===== config.mk =====
export PLATFORM = ihp-sg13g2
export DESIGN_NAME = btn_cond
export DESIGN_NICKNAME = d
export VERILOG_FILES = /design/src/rtl/btn_cond.sv
export SDC_FILE = /design/constraint.sdc
export NUM_CORES = 1
export LEC_CHECK = 0
export BUFFER_PORTS_ARGS = -buffer_cell sg13g2_buf_2
export CELL_PAD_IN_SITES_DETAIL_PLACEMENT = 0
export CELL_PAD_IN_SITES_GLOBAL_PLACEMENT = 1
export CORE_MARGIN = 22
export CORE_UTILIZATION = 40
export DETAILED_ROUTE_END_ITERATION = 12
export PLACE_DENSITY_LB_ADDON = 0.08
export SLEW_MARGIN = 20
export SYNTH_ARGS = -nofsm -noshare
export SYNTH_HDL_FRONTEND = slang
export SYNTH_SLANG_ARGS = --single-unit

===== constraint.sdc =====
create_clock -name clk -period 2.2 [get_ports clk]
set_input_delay 0.44 -clock clk [delete_from_list [all_inputs] [get_ports clk]]
set_output_delay 0.44 -clock clk [all_outputs]
set_load 0.005 [all_outputs]

===== src/rtl/btn_cond.sv =====
// Push-button conditioner: 2-flop sync, debounce, press and long-press pulses per button.
// Define BTN_REPEAT_EN to add auto-repeat press pulses while a long press is held.
module btn_cond #(
  parameter int DEB_CYCLES    = 2000000,
  parameter int LONG_CYCLES   = 100000000,
  parameter int REPEAT_CYCLES = 20000000,
  parameter int CNT_W         = 27
) (
  input  logic       clk,
  input  logic       rst,
  input  logic       bt,
  input  logic       l_bt,
  input  logic       r_bt,
  input  logic       u_bt,
  input  logic       d_bt,
  output logic [4:0] level,
  output logic [4:0] press,
  output logic [4:0] long_press,
  output logic       any_press
);

  typedef enum logic [1:0] {S_IDLE, S_HELD, S_LONG} state_t;

  localparam logic [CNT_W-1:0] DEB_LAST  = CNT_W'(DEB_CYCLES - 1);
  localparam logic [CNT_W-1:0] LONG_LAST = CNT_W'(LONG_CYCLES - 1);
  localparam logic [CNT_W-1:0] LONG_MAX  = CNT_W'(LONG_CYCLES);

  logic [4:0]       raw;
  logic [4:0]       s1;
  logic [4:0]       s2;
  logic [CNT_W-1:0] deb_cnt  [5];
  logic [CNT_W-1:0] hold_cnt [5];
  state_t           state    [5];
  logic [4:0]       accept;
  logic [4:0]       rise;
  logic [4:0]       fall;
  logic [4:0]       long_hit;
  logic [4:0]       press_nxt;

  assign raw = {d_bt, u_bt, r_bt, l_bt, bt};

  always_comb begin
    accept   = '0;
    rise     = '0;
    fall     = '0;
    long_hit = '0;
    for (int i = 0; i < 5; i++) begin
      accept[i]   = (s2[i] != level[i]) && (deb_cnt[i] == DEB_LAST);
      rise[i]     = accept[i] && s2[i];
      fall[i]     = accept[i] && !s2[i];
      long_hit[i] = (state[i] == S_HELD) && level[i] && (hold_cnt[i] == LONG_LAST);
    end
  end

`ifdef BTN_REPEAT_EN
  localparam logic [CNT_W-1:0] REP_LAST = CNT_W'(REPEAT_CYCLES - 1);

  logic [CNT_W-1:0] rep_cnt [5];
  logic [4:0]       rep_hit;

  always_comb begin
    rep_hit = '0;
    for (int i = 0; i < 5; i++) begin
      rep_hit[i] = (state[i] == S_LONG) && level[i] && (rep_cnt[i] == REP_LAST);
    end
  end

  assign press_nxt = rise | rep_hit;

  always_ff @(posedge clk) begin
    for (int i = 0; i < 5; i++) begin
      if (rst || state[i] != S_LONG || !level[i] || fall[i] || rep_hit[i]) begin
        rep_cnt[i] <= '0;
      end else begin
        rep_cnt[i] <= rep_cnt[i] + CNT_W'(1);
      end
    end
  end
`else
  assign press_nxt = rise;
`endif

  always_ff @(posedge clk) begin
    if (rst) begin
      s1         <= '0;
      s2         <= '0;
      level      <= '0;
      press      <= '0;
      long_press <= '0;
      any_press  <= 1'b0;
      for (int i = 0; i < 5; i++) begin
        deb_cnt[i]  <= '0;
        hold_cnt[i] <= '0;
        state[i]    <= S_IDLE;
      end
    end else begin
      s1         <= raw;
      s2         <= s1;
      press      <= press_nxt;
      long_press <= long_hit;
      any_press  <= |press_nxt;
      for (int i = 0; i < 5; i++) begin
        if (s2[i] == level[i]) begin
          deb_cnt[i] <= '0;
        end else if (accept[i]) begin
          level[i]   <= s2[i];
          deb_cnt[i] <= '0;
        end else begin
          deb_cnt[i] <= deb_cnt[i] + CNT_W'(1);
        end

        // hold_cnt parks at LONG_MAX so long_hit fires once per hold
        if (!level[i]) begin
          hold_cnt[i] <= '0;
        end else if (hold_cnt[i] != LONG_MAX) begin
          hold_cnt[i] <= hold_cnt[i] + CNT_W'(1);
        end

        case (state[i])
          S_IDLE: if (rise[i]) state[i] <= S_HELD;
          S_HELD: begin
            if (fall[i])          state[i] <= S_IDLE;
            else if (long_hit[i]) state[i] <= S_LONG;
          end
          S_LONG: if (fall[i]) state[i] <= S_IDLE;
          default: state[i] <= S_IDLE;
        endcase
      end
    end
  end

endmodule


==> results.cfg, run 1 <==
[outcome]
status = finished, final reports clean

[drt]
first_iter_violations = 334
routed_wirelength_um = 40310
wl_metal3_um = 17590
route.detailed.drc = 0
dr.pass1.iters = 4
wl_metal4_um = 368
ant_nets = 0
via_per_inst = 5.507
avgRoutedWirePerCell_um = 20.59
vias = 10780
wl_metal2_um = 22350

[timing]
setup_viol = 0
tns_ns = 0
drv_slew = 0
fmax_ghz = 0.6303
rsz0062_at_grt = false
worst_pin_slew_ns = 0.5155
holdWs_ns = 0.2531
relSlewSlack_pct = 79.44
hold_violations = 0
fin_crit_ns = 1.586
min_period_over_period_pct = 72.11
finClkSkew_ns = 0.007230
drv_fanout = 0

[power_and_ir_drop]
power.leakage_nw = 2522
p_per_area_nw_per_um2 = 380.7
peakVddDrop_uv = 16730

[layout]
multi_input_area_um2 = 12040
final_cells = 1958
final_area_um2 = 32250
layout_common_cells = dfrbpq_1 (306), tiehi (306), nor2_1 (299), xnor2_1 (137), xor2_1 (106)
fin_nets = 1965
seq_area_um2 = 14990
area_delta_synth_final_pct = 12.14
diodes = 0
num-fill-cells = 4256
final_layout_size_suffix_gt1_share_pct = 4.443

[floorplan]
io_pins = 23
fp.dieH_um = 312.2
core_area_um2 = 70870
tap_cells = 0
row_count = 70
die_w_um = 312.2
die_area_um2 = 97440
start_util_pct = 40.58

[synthesis]
netlist_area_um2 = 28760
synth_top_area_share_pct = 52.12
seq_area_frac_synth_pct = 52.12
yosys.area.top_type = dfrbpq_1
syn_area_per_cell_um2 = 17.34
synthTopCellsByArea = dfrbpq_1 (52%), nor2_1 (7.5%), xnor2_1 (6.9%)
yosysWarningCount = 1
yosys_register_bits = 306
ys.flop_type = dfrbpq_1
synth_cell_type_count = 34
netlist_instances = 1659

[cts]
htree_levels = 3
clkLatencyLatePin_ns = 0.31
path_clk_slew_ns = 0.03
postCtsSetupRepairBufs = 0
cts_resized = 0
clock_path_buffers = 3
cts_buffers = 48
postCtsHoldBufs = 0
cts_tree = built
clock-root-buffer = buf_8
cts_num_sinks = 306

[worst_setup_path]
path_class = register to register
crit_family = simple AND/OR/NAND/NOR gates
worstPathRequired_ns = 2.38
cpPeakStageDelay_ns = 0.50
endpoint_kind = register
path_buf_inv = 1
crit_chain = nand4_1 > nor4_1 > buf_1 > nand3_1 > xor2_1 > nor2_1
worstPathArrival_ns = 1.77
critPathLaunchType = register
cp_max_fo = 6
cpMaxStageDelayCell = nor4_1

[place]
place_inst = 1908
portBuffers = 22
detailed_place.area_um2 = 30180
dp_hpwl_um = 29740
place_congestion = 0.4708

[global_routing]
grt.total_usage_pct = 5.517
grt_pass1_wl_um = 67540
grt-ovfl-total = 0
grt_pass1_vias = 11220
grt_max_degree = 9
antenna_found_initial = 0

[min_path]
min_path_type = register to register

[flow_run]
drv_cap = 0
synth_stat cells, types with 6 or more instances:
cell type	n
a21o_1	6
a21oi_1	19
and2_1	35
and3_1	16
and4_1	46
buf_1	73
buf_2	33
buf_4	8
buf_8	19
dfrbpq_1	306
inv_1	60
mux2_1	6
nand2_1	94
nand2b_1	17
nand3_1	87
nand4_1	93
nor2_1	299
nor2b_1	24
nor3_1	44
nor4_1	58
nor4_2	10
o21ai_1	24
or2_1	9
or3_1	10
or4_1	9
xnor2_1	137
xor2_1	106
flip-flops by register name, indices dropped and copies added, names as in the netlist:
register	count
deb_cnt	135
state	10
s2	5
level	5
any_press	1
press	5
hold_cnt	135
long_press	5
s1	5
final timing paths:
kind | startpoint | endpoint | slack (ns) | cells past startpoint
max | deb_cnt[1][0] | deb_cnt[1][16] | 0.61 | 6
min | s1[4] | s2[4] | 0.25 | 1
max reg2reg | deb_cnt[1][0] | deb_cnt[1][16] | 0.61 | 6
min reg2reg | s1[4] | s2[4] | 0.25 | 1
through the flow:
step	utilization (%)	power [mW]	setup slack, ns
2_1_floorplan	-	7.708	0.9081
3_3_place_gp	42.59	7.719	0.5923
3_5_place_dp	42.59	7.719	0.5199
4_1_cts	45.51	12.39	0.5564
5_1_grt	45.51	12.63	0.3958
6_report	45.51	12.28	0.6135
routing by layer:
metal | share of wire, % | GRT usage, % | vias up
Metal5 | 0 | 0 | -
Metal4 | 0.91 | 0 | 0
Metal3 | 44 | 8.904 | 58
Metal2 | 55 | 13.63 | 4630
Metal1 | - | - | 6094
worst reg2reg max path: stages, from the launching register on:
cell and delay (ns):
dfrbpq_1 0.23, nand4_1 0.22, nor4_1 0.50, buf_1 0.23, nand3_1 0.11, xor2_1 0.11, nor2_1 0.05
cells by family after synthesis:
kind of cell              synth area share, %
and+or+nand+nor                         27.42
DFF                                     52.12
xor gates and xnor gates                12.26
buffers and inverters                   5.980
AOI/OAI and AO/OA                       1.810
muxes                                  0.3785
other                                 0.02523
power breakdown:
part	total, mW	internal (mW)	switching [mW]
clock network	4.62	3.00	1.62
logic	0.105	0.0183	0.0862
registers	7.56	7.55	0.00611
total	12.3	10.6	1.71
final cells by class:
class                           instances  area share, %
Clock buffer                           50          6.424
Inverter                               60          1.013
Multi-Input combinational cell       1159          37.34
Sequential cell                       306          46.48
Tie cell                              306          6.885
Timing Repair Buffer                   77          1.862
No activity file was read; power rests on OpenSTA's default activity.
==> inputs of run 2 (changes only) <==
ABC_AREA = 1   (was not set)
clock period = 1.66 ns   (was 2.2 ns; I/O delays follow)
==> run 2 against run 1 <==
The flow now finishes with violations (setup timing). Die area fell by 6.3%. Count of clock-buffer cells in the layout did not move. Critical path depth rose by 8. Critical endpoint is now hold_cnt[1][20].
==> results.cfg, run 2 <==
[timing]
setup_viol = 81
tns_ns = -8.516
drv_fanout = 0
fin_ws_ns = -0.2290
drv_slew = 0
fmax_ghz = 0.5294
relSlewSlack_pct = 88.55
rsz0062_at_grt = true
fin_crit_ns = 1.889
holdWs_ns = 0.1671
worst_pin_slew_ns = 0.2870
min_period_over_period_pct = 113.8
hold_violations = 0
finClkSkew_ns = 0.01330

[synthesis]
synth_top_area_share_pct = 56.21
yosys.area.top_type = dfrbpq_1
yosys.cell_count.top_type = dfrbpq_1
synth_cell_type_count = 32
yosysWarningCount = 1
synth_commonest_cells = dfrbpq_1 (306), nor2_1 (297), inv_1 (278)
seq_area_frac_synth_pct = 56.21
syn_area_per_cell_um2 = 15.46
netlist_area_um2 = 26670
synthTopCellsByArea = dfrbpq_1 (56%), nor2_1 (8.1%), nor3_1 (7.9%)
netlist_instances = 1725
yosys_register_bits = 306
ys.flop_type = dfrbpq_1

[layout]
multi_input_area_um2 = 10940
fin_nets = 2598
layout_commonest_cell = buf_1
final_layout_size_suffix_gt1_share_pct = 19.03
seq_area_um2 = 15030
layout_common_cells = buf_1 (441), tiehi (306), dfrbpq_1 (285), inv_1 (240), nor2_1 (236)
final_cells = 2591
diodes = 0
final_area_um2 = 36110
area_delta_synth_final_pct = 35.41
num-fill-cells = 3796
largestRegisters = deb_cnt: 135 flops, hold_cnt: 135 flops, state: 10 flops
fin_util_pct = 54.51

[floorplan]
fp.dieH_um = 302.2
tap_cells = 0
die_area_um2 = 91330
core_area_um2 = 66250
start_util_pct = 40.25
die_w_um = 302.2
io_pins = 23
row_count = 68

[drt]
first_iter_violations = 433
wl_metal2_um = 26590
wl_metal3_um = 17920
dr.pass1.iters = 4
wl_metal4_um = 1116
ant_nets = 0
via_per_inst = 4.912
routed_wirelength_um = 45630
route.detailed.drc = 0
avgRoutedWirePerCell_um = 17.61
vias = 12730

[power_and_ir_drop]
power_mw = 16.28
power.leakage_nw = 2030
p_per_area_nw_per_um2 = 450.7
peakVddDrop_uv = 10450

[cts]
cts_num_sinks = 306
cts_buffers = 48
path_clk_slew_ns = 0.03
clock-root-buffer = buf_8
htree_levels = 3
cts_tree = built
clock_path_buffers = 3
clkLatencyLatePin_ns = 0.32
postCtsHoldBufs = 0

[worst_setup_path]
cp_max_fo = 3
worstPathArrival_ns = 2.09
endpoint_kind = register
path_class = register to register
worstPathRequired_ns = 1.86
critPathLaunchType = register
ff2ff_path_depth = 14

[min_path]
min_path_type = input port to register
hold_depth = 2

[global_routing]
grt_pass1_vias = 13490
grt-ovfl-total = 0
grt_max_degree = 9
grt.total_usage_pct = 6.743
antenna_found_initial = 0
grt_pass1_wl_um = 76600

[place]
place_congestion = 0.4642
portBuffers = 22
place_inst = 2308
detailed_place.area_um2 = 31310
dp_hpwl_um = 31030
post-place-ws_ns = -0.1807

[outcome]
failed_checks = setup timing
status = finished, violations left

[flow_run]
drv_cap = 0
run 2: where the power goes:
group          internal [mW]  total (mW)  switching (mW)
logic                 0.0287       0.151           0.122
clock network           3.97        6.11            2.14
registers               10.0        10.0         0.00505
total                   14.0        16.3            2.27
run 2: worst max-delay path: stages (launching register included):
cell and delay [ns]:
dfrbpq_2 0.19, nand2_2 0.08, nor4_2 0.18, nand4_1 0.15, buf_2 0.12, nor2_2 0.07, nand4_1 0.14, nor2_2 0.12
buf_2 0.10, nand2_2 0.05, nor4_2 0.12, nand4_1 0.21, buf_2 0.13, o21ai_1 0.08, a21oi_1 0.04
run 2: final cells by class:
cell class,count,area share (%)
multi-input cells,1106,30.29
tie cells,306,6.150
inverters,279,4.461
repair buffers,544,11.75
flip-flops and latches,306,41.61
clock buffers,50,5.738
run 2: final timing paths:
check | from | endpoint | slack (ns)
max | hold_cnt[1][0] | hold_cnt[1][20] | -0.23
min | d_bt | s1[4] | 0.17
max reg2reg | hold_cnt[1][0] | hold_cnt[1][20] | -0.23
min reg2reg | s1[0] | s2[0] | 0.25
run 2: kinds of logic after synthesis:
logic type	after synthesis	share of synthesized area, %
and+or+nand+nor	987	32.45
buffers and inverters	312	6.647
DFF	306	56.21
AOI/OAI and AO/OA	95	3.360
xor gates and xnor gates	24	1.306
other	1	0.02721
run 2: what timing repair did:
item                                    in CTS  in global routing
gates resized for setup                     72                192
gates cloned                                 0                  0
endpoints found under the hold margin        0                  0
endpoints found under the setup margin      73                192
setup buffers                              308                139
pin swaps                                   69                105
run 2: metal layers:
metal,vias up,track usage [%],part of all wire [%]
Metal3,177,10.07,39
Metal2,5265,17.37,58
Metal5,-,0,0
Metal4,0,0.3419,2.4
Metal1,7284,-,-
==> inputs of run 3 (changes only) <==
CORE_UTILIZATION = 28   (was 40)
==> run 3 against run 2 <==
The run still ends with setup timing unresolved. Die area up 36%. Count of clock-buffer cells in the layout unchanged. Register-to-register slack about the same. Maximum frequency up 0.42%. Global-route usage down 1.8 points. Total power up 3.2%. Routed wire length up 0.38%. Design area down 0.26%. Sequential share of layout area up 0.10 points. Flip-flop and latch count unchanged.
==> results.cfg, run 3 (synthesis gave the netlist of run 2 again) <==
[drt]
vias = 12390
via_per_inst = 4.862
dr.pass1.iters = 4
wl_metal2_um = 25180
ant_nets = 0
wl_metal3_um = 20480
wl_metal4_um = 130
routed_wirelength_um = 45800
first_iter_violations = 364
route.detailed.drc = 0
avgRoutedWirePerCell_um = 17.97

[timing]
worst_pin_slew_ns = 0.3030
fin_ws_ns = -0.2211
hold_violations = 0
min_period_over_period_pct = 113.3
fin_crit_ns = 1.881
drv_fanout = 0
relSlewSlack_pct = 87.91
setup_viol = 72
drv_slew = 0
fmax_ghz = 0.5316
finClkSkew_ns = 0.004894
holdWs_ns = 0.2094
rsz0062_at_grt = true

[floorplan]
start_util_pct = 28.27
core_area_um2 = 94350
die_area_um2 = 124300
fp.dieH_um = 352.6
tap_cells = 0
row_count = 81
die_w_um = 352.6
io_pins = 23

[cts]
cts_buffers = 48
path_clk_slew_ns = 0.03
clkLatencyLatePin_ns = 0.27
cts_num_sinks = 306
clock-root-buffer = buf_16
postCtsHoldBufs = 0
cts_tree = built
clock_path_buffers = 3
htree_levels = 3

[power_and_ir_drop]
peakVddDrop_uv = 5572
power.leakage_nw = 3754
p_per_area_nw_per_um2 = 466.1
power_mw = 16.79

[global_routing]
grt_pass1_wl_um = 76830
grt_pass1_vias = 13470
grt_max_degree = 9
antenna_found_initial = 0
grt.total_usage_pct = 4.992
grt-ovfl-total = 0

[worst_setup_path]
cp_max_fo = 4
endpoint_kind = register
crit_family = simple AND/OR/NAND/NOR gates
critPathLaunchType = register
crit_path_frequent_cell = nand2_2
cp-startpoint = hold_cnt[1][0]
cpMaxStageDelayCell = dfrbpq_2
path_class = register to register
cpPeakStageDelay_ns = 0.19
worstPathRequired_ns = 1.82
path_buf_inv = 0
r2r-start = hold_cnt[1][0]
worstPathArrival_ns = 2.04
crit_chain = nand2_2 > nor4_2 > nand4_1 > nor2_2 > nand4_1 > nor2_2 > nand2_2 > nor2_2 > nand2_2 > nor2_2 > nand2_2 > nor2_2 > nand2_2 > nor2_2 > nand2_2 > nand2_2 > nand3_1 > nand2_1

[layout]
final_layout_size_suffix_gt1_share_pct = 18.20
fin_nets = 2556
largestRegisters = deb_cnt: 135 flops, hold_cnt: 135 flops, state: 10 flops
diodes = 0
final_area_um2 = 36020
fin_util_pct = 38.18
area_delta_synth_final_pct = 35.06
layout_commonest_cell = buf_1
layout_common_cells = buf_1 (408), tiehi (306), dfrbpq_1 (286), inv_1 (246), nor2_1 (242)

[place]
portBuffers = 22
place_congestion = 0.4646
post-place-ws_ns = -0.2529
detailed_place.area_um2 = 31470
dp_hpwl_um = 32720

[min_path]
min_path_type = input port to register
worstHoldStart = d_bt

[outcome]
status = finished, violations left
failed_checks = setup timing

[flow_run]
drv_cap = 0
==> run 3: report_power, final <==
part | total [mW] | internal [mW] | switching, mW
logic | 0.151 | 0.0299 | 0.121
registers | 10.0 | 10.0 | 0.00476
clock network | 6.62 | 4.38 | 2.24
==> run 3: metrics by stage <==
stage | std cells | setup TNS [ns]
final | 2549 | -6.622
after global routing | 2549 | -23.97
after CTS | 2559 | -7.497
after detailed placement | 2321 | -8.083
after global placement | 2321 | -6.374
after floorplan | 2030 | -5.578
==> run 3: final timing paths <==
kind | endpoint | slack, ns | cells past startpoint
max | hold_cnt[1][24] | -0.22 | 18
min | s1[4] | 0.21 | 2
max reg2reg | hold_cnt[1][24] | -0.22 | 18
min reg2reg | s2[4] | 0.25 | 1
==> run 3: timing repair <==
item / CTS / global route
pin swaps: 66 / 79
gates resized for setup: 64 / 167
setup endpoints to repair: 81 / 142
hold endpoints to repair: 0 / 0
setup buffers: 197 / 81
==> run 3: layer usage <==
metal	track usage (%)	vias up	share of wire (%)
Metal4	0	2	0.28
Metal2	11.56	5152	55
Metal5	0	-	0.0066
Metal1	-	7202	-
Metal3	8.670	36	45
==> run 3: layout make-up <==
type                       instances  area (um2)
sequential                       306       15030
timing repair buffer             502        3983
clock buffer                      50        2268
multi-input combinational       1106       10940
tie                              306        2221
fill                            6175       58330
inverter                         279        1586
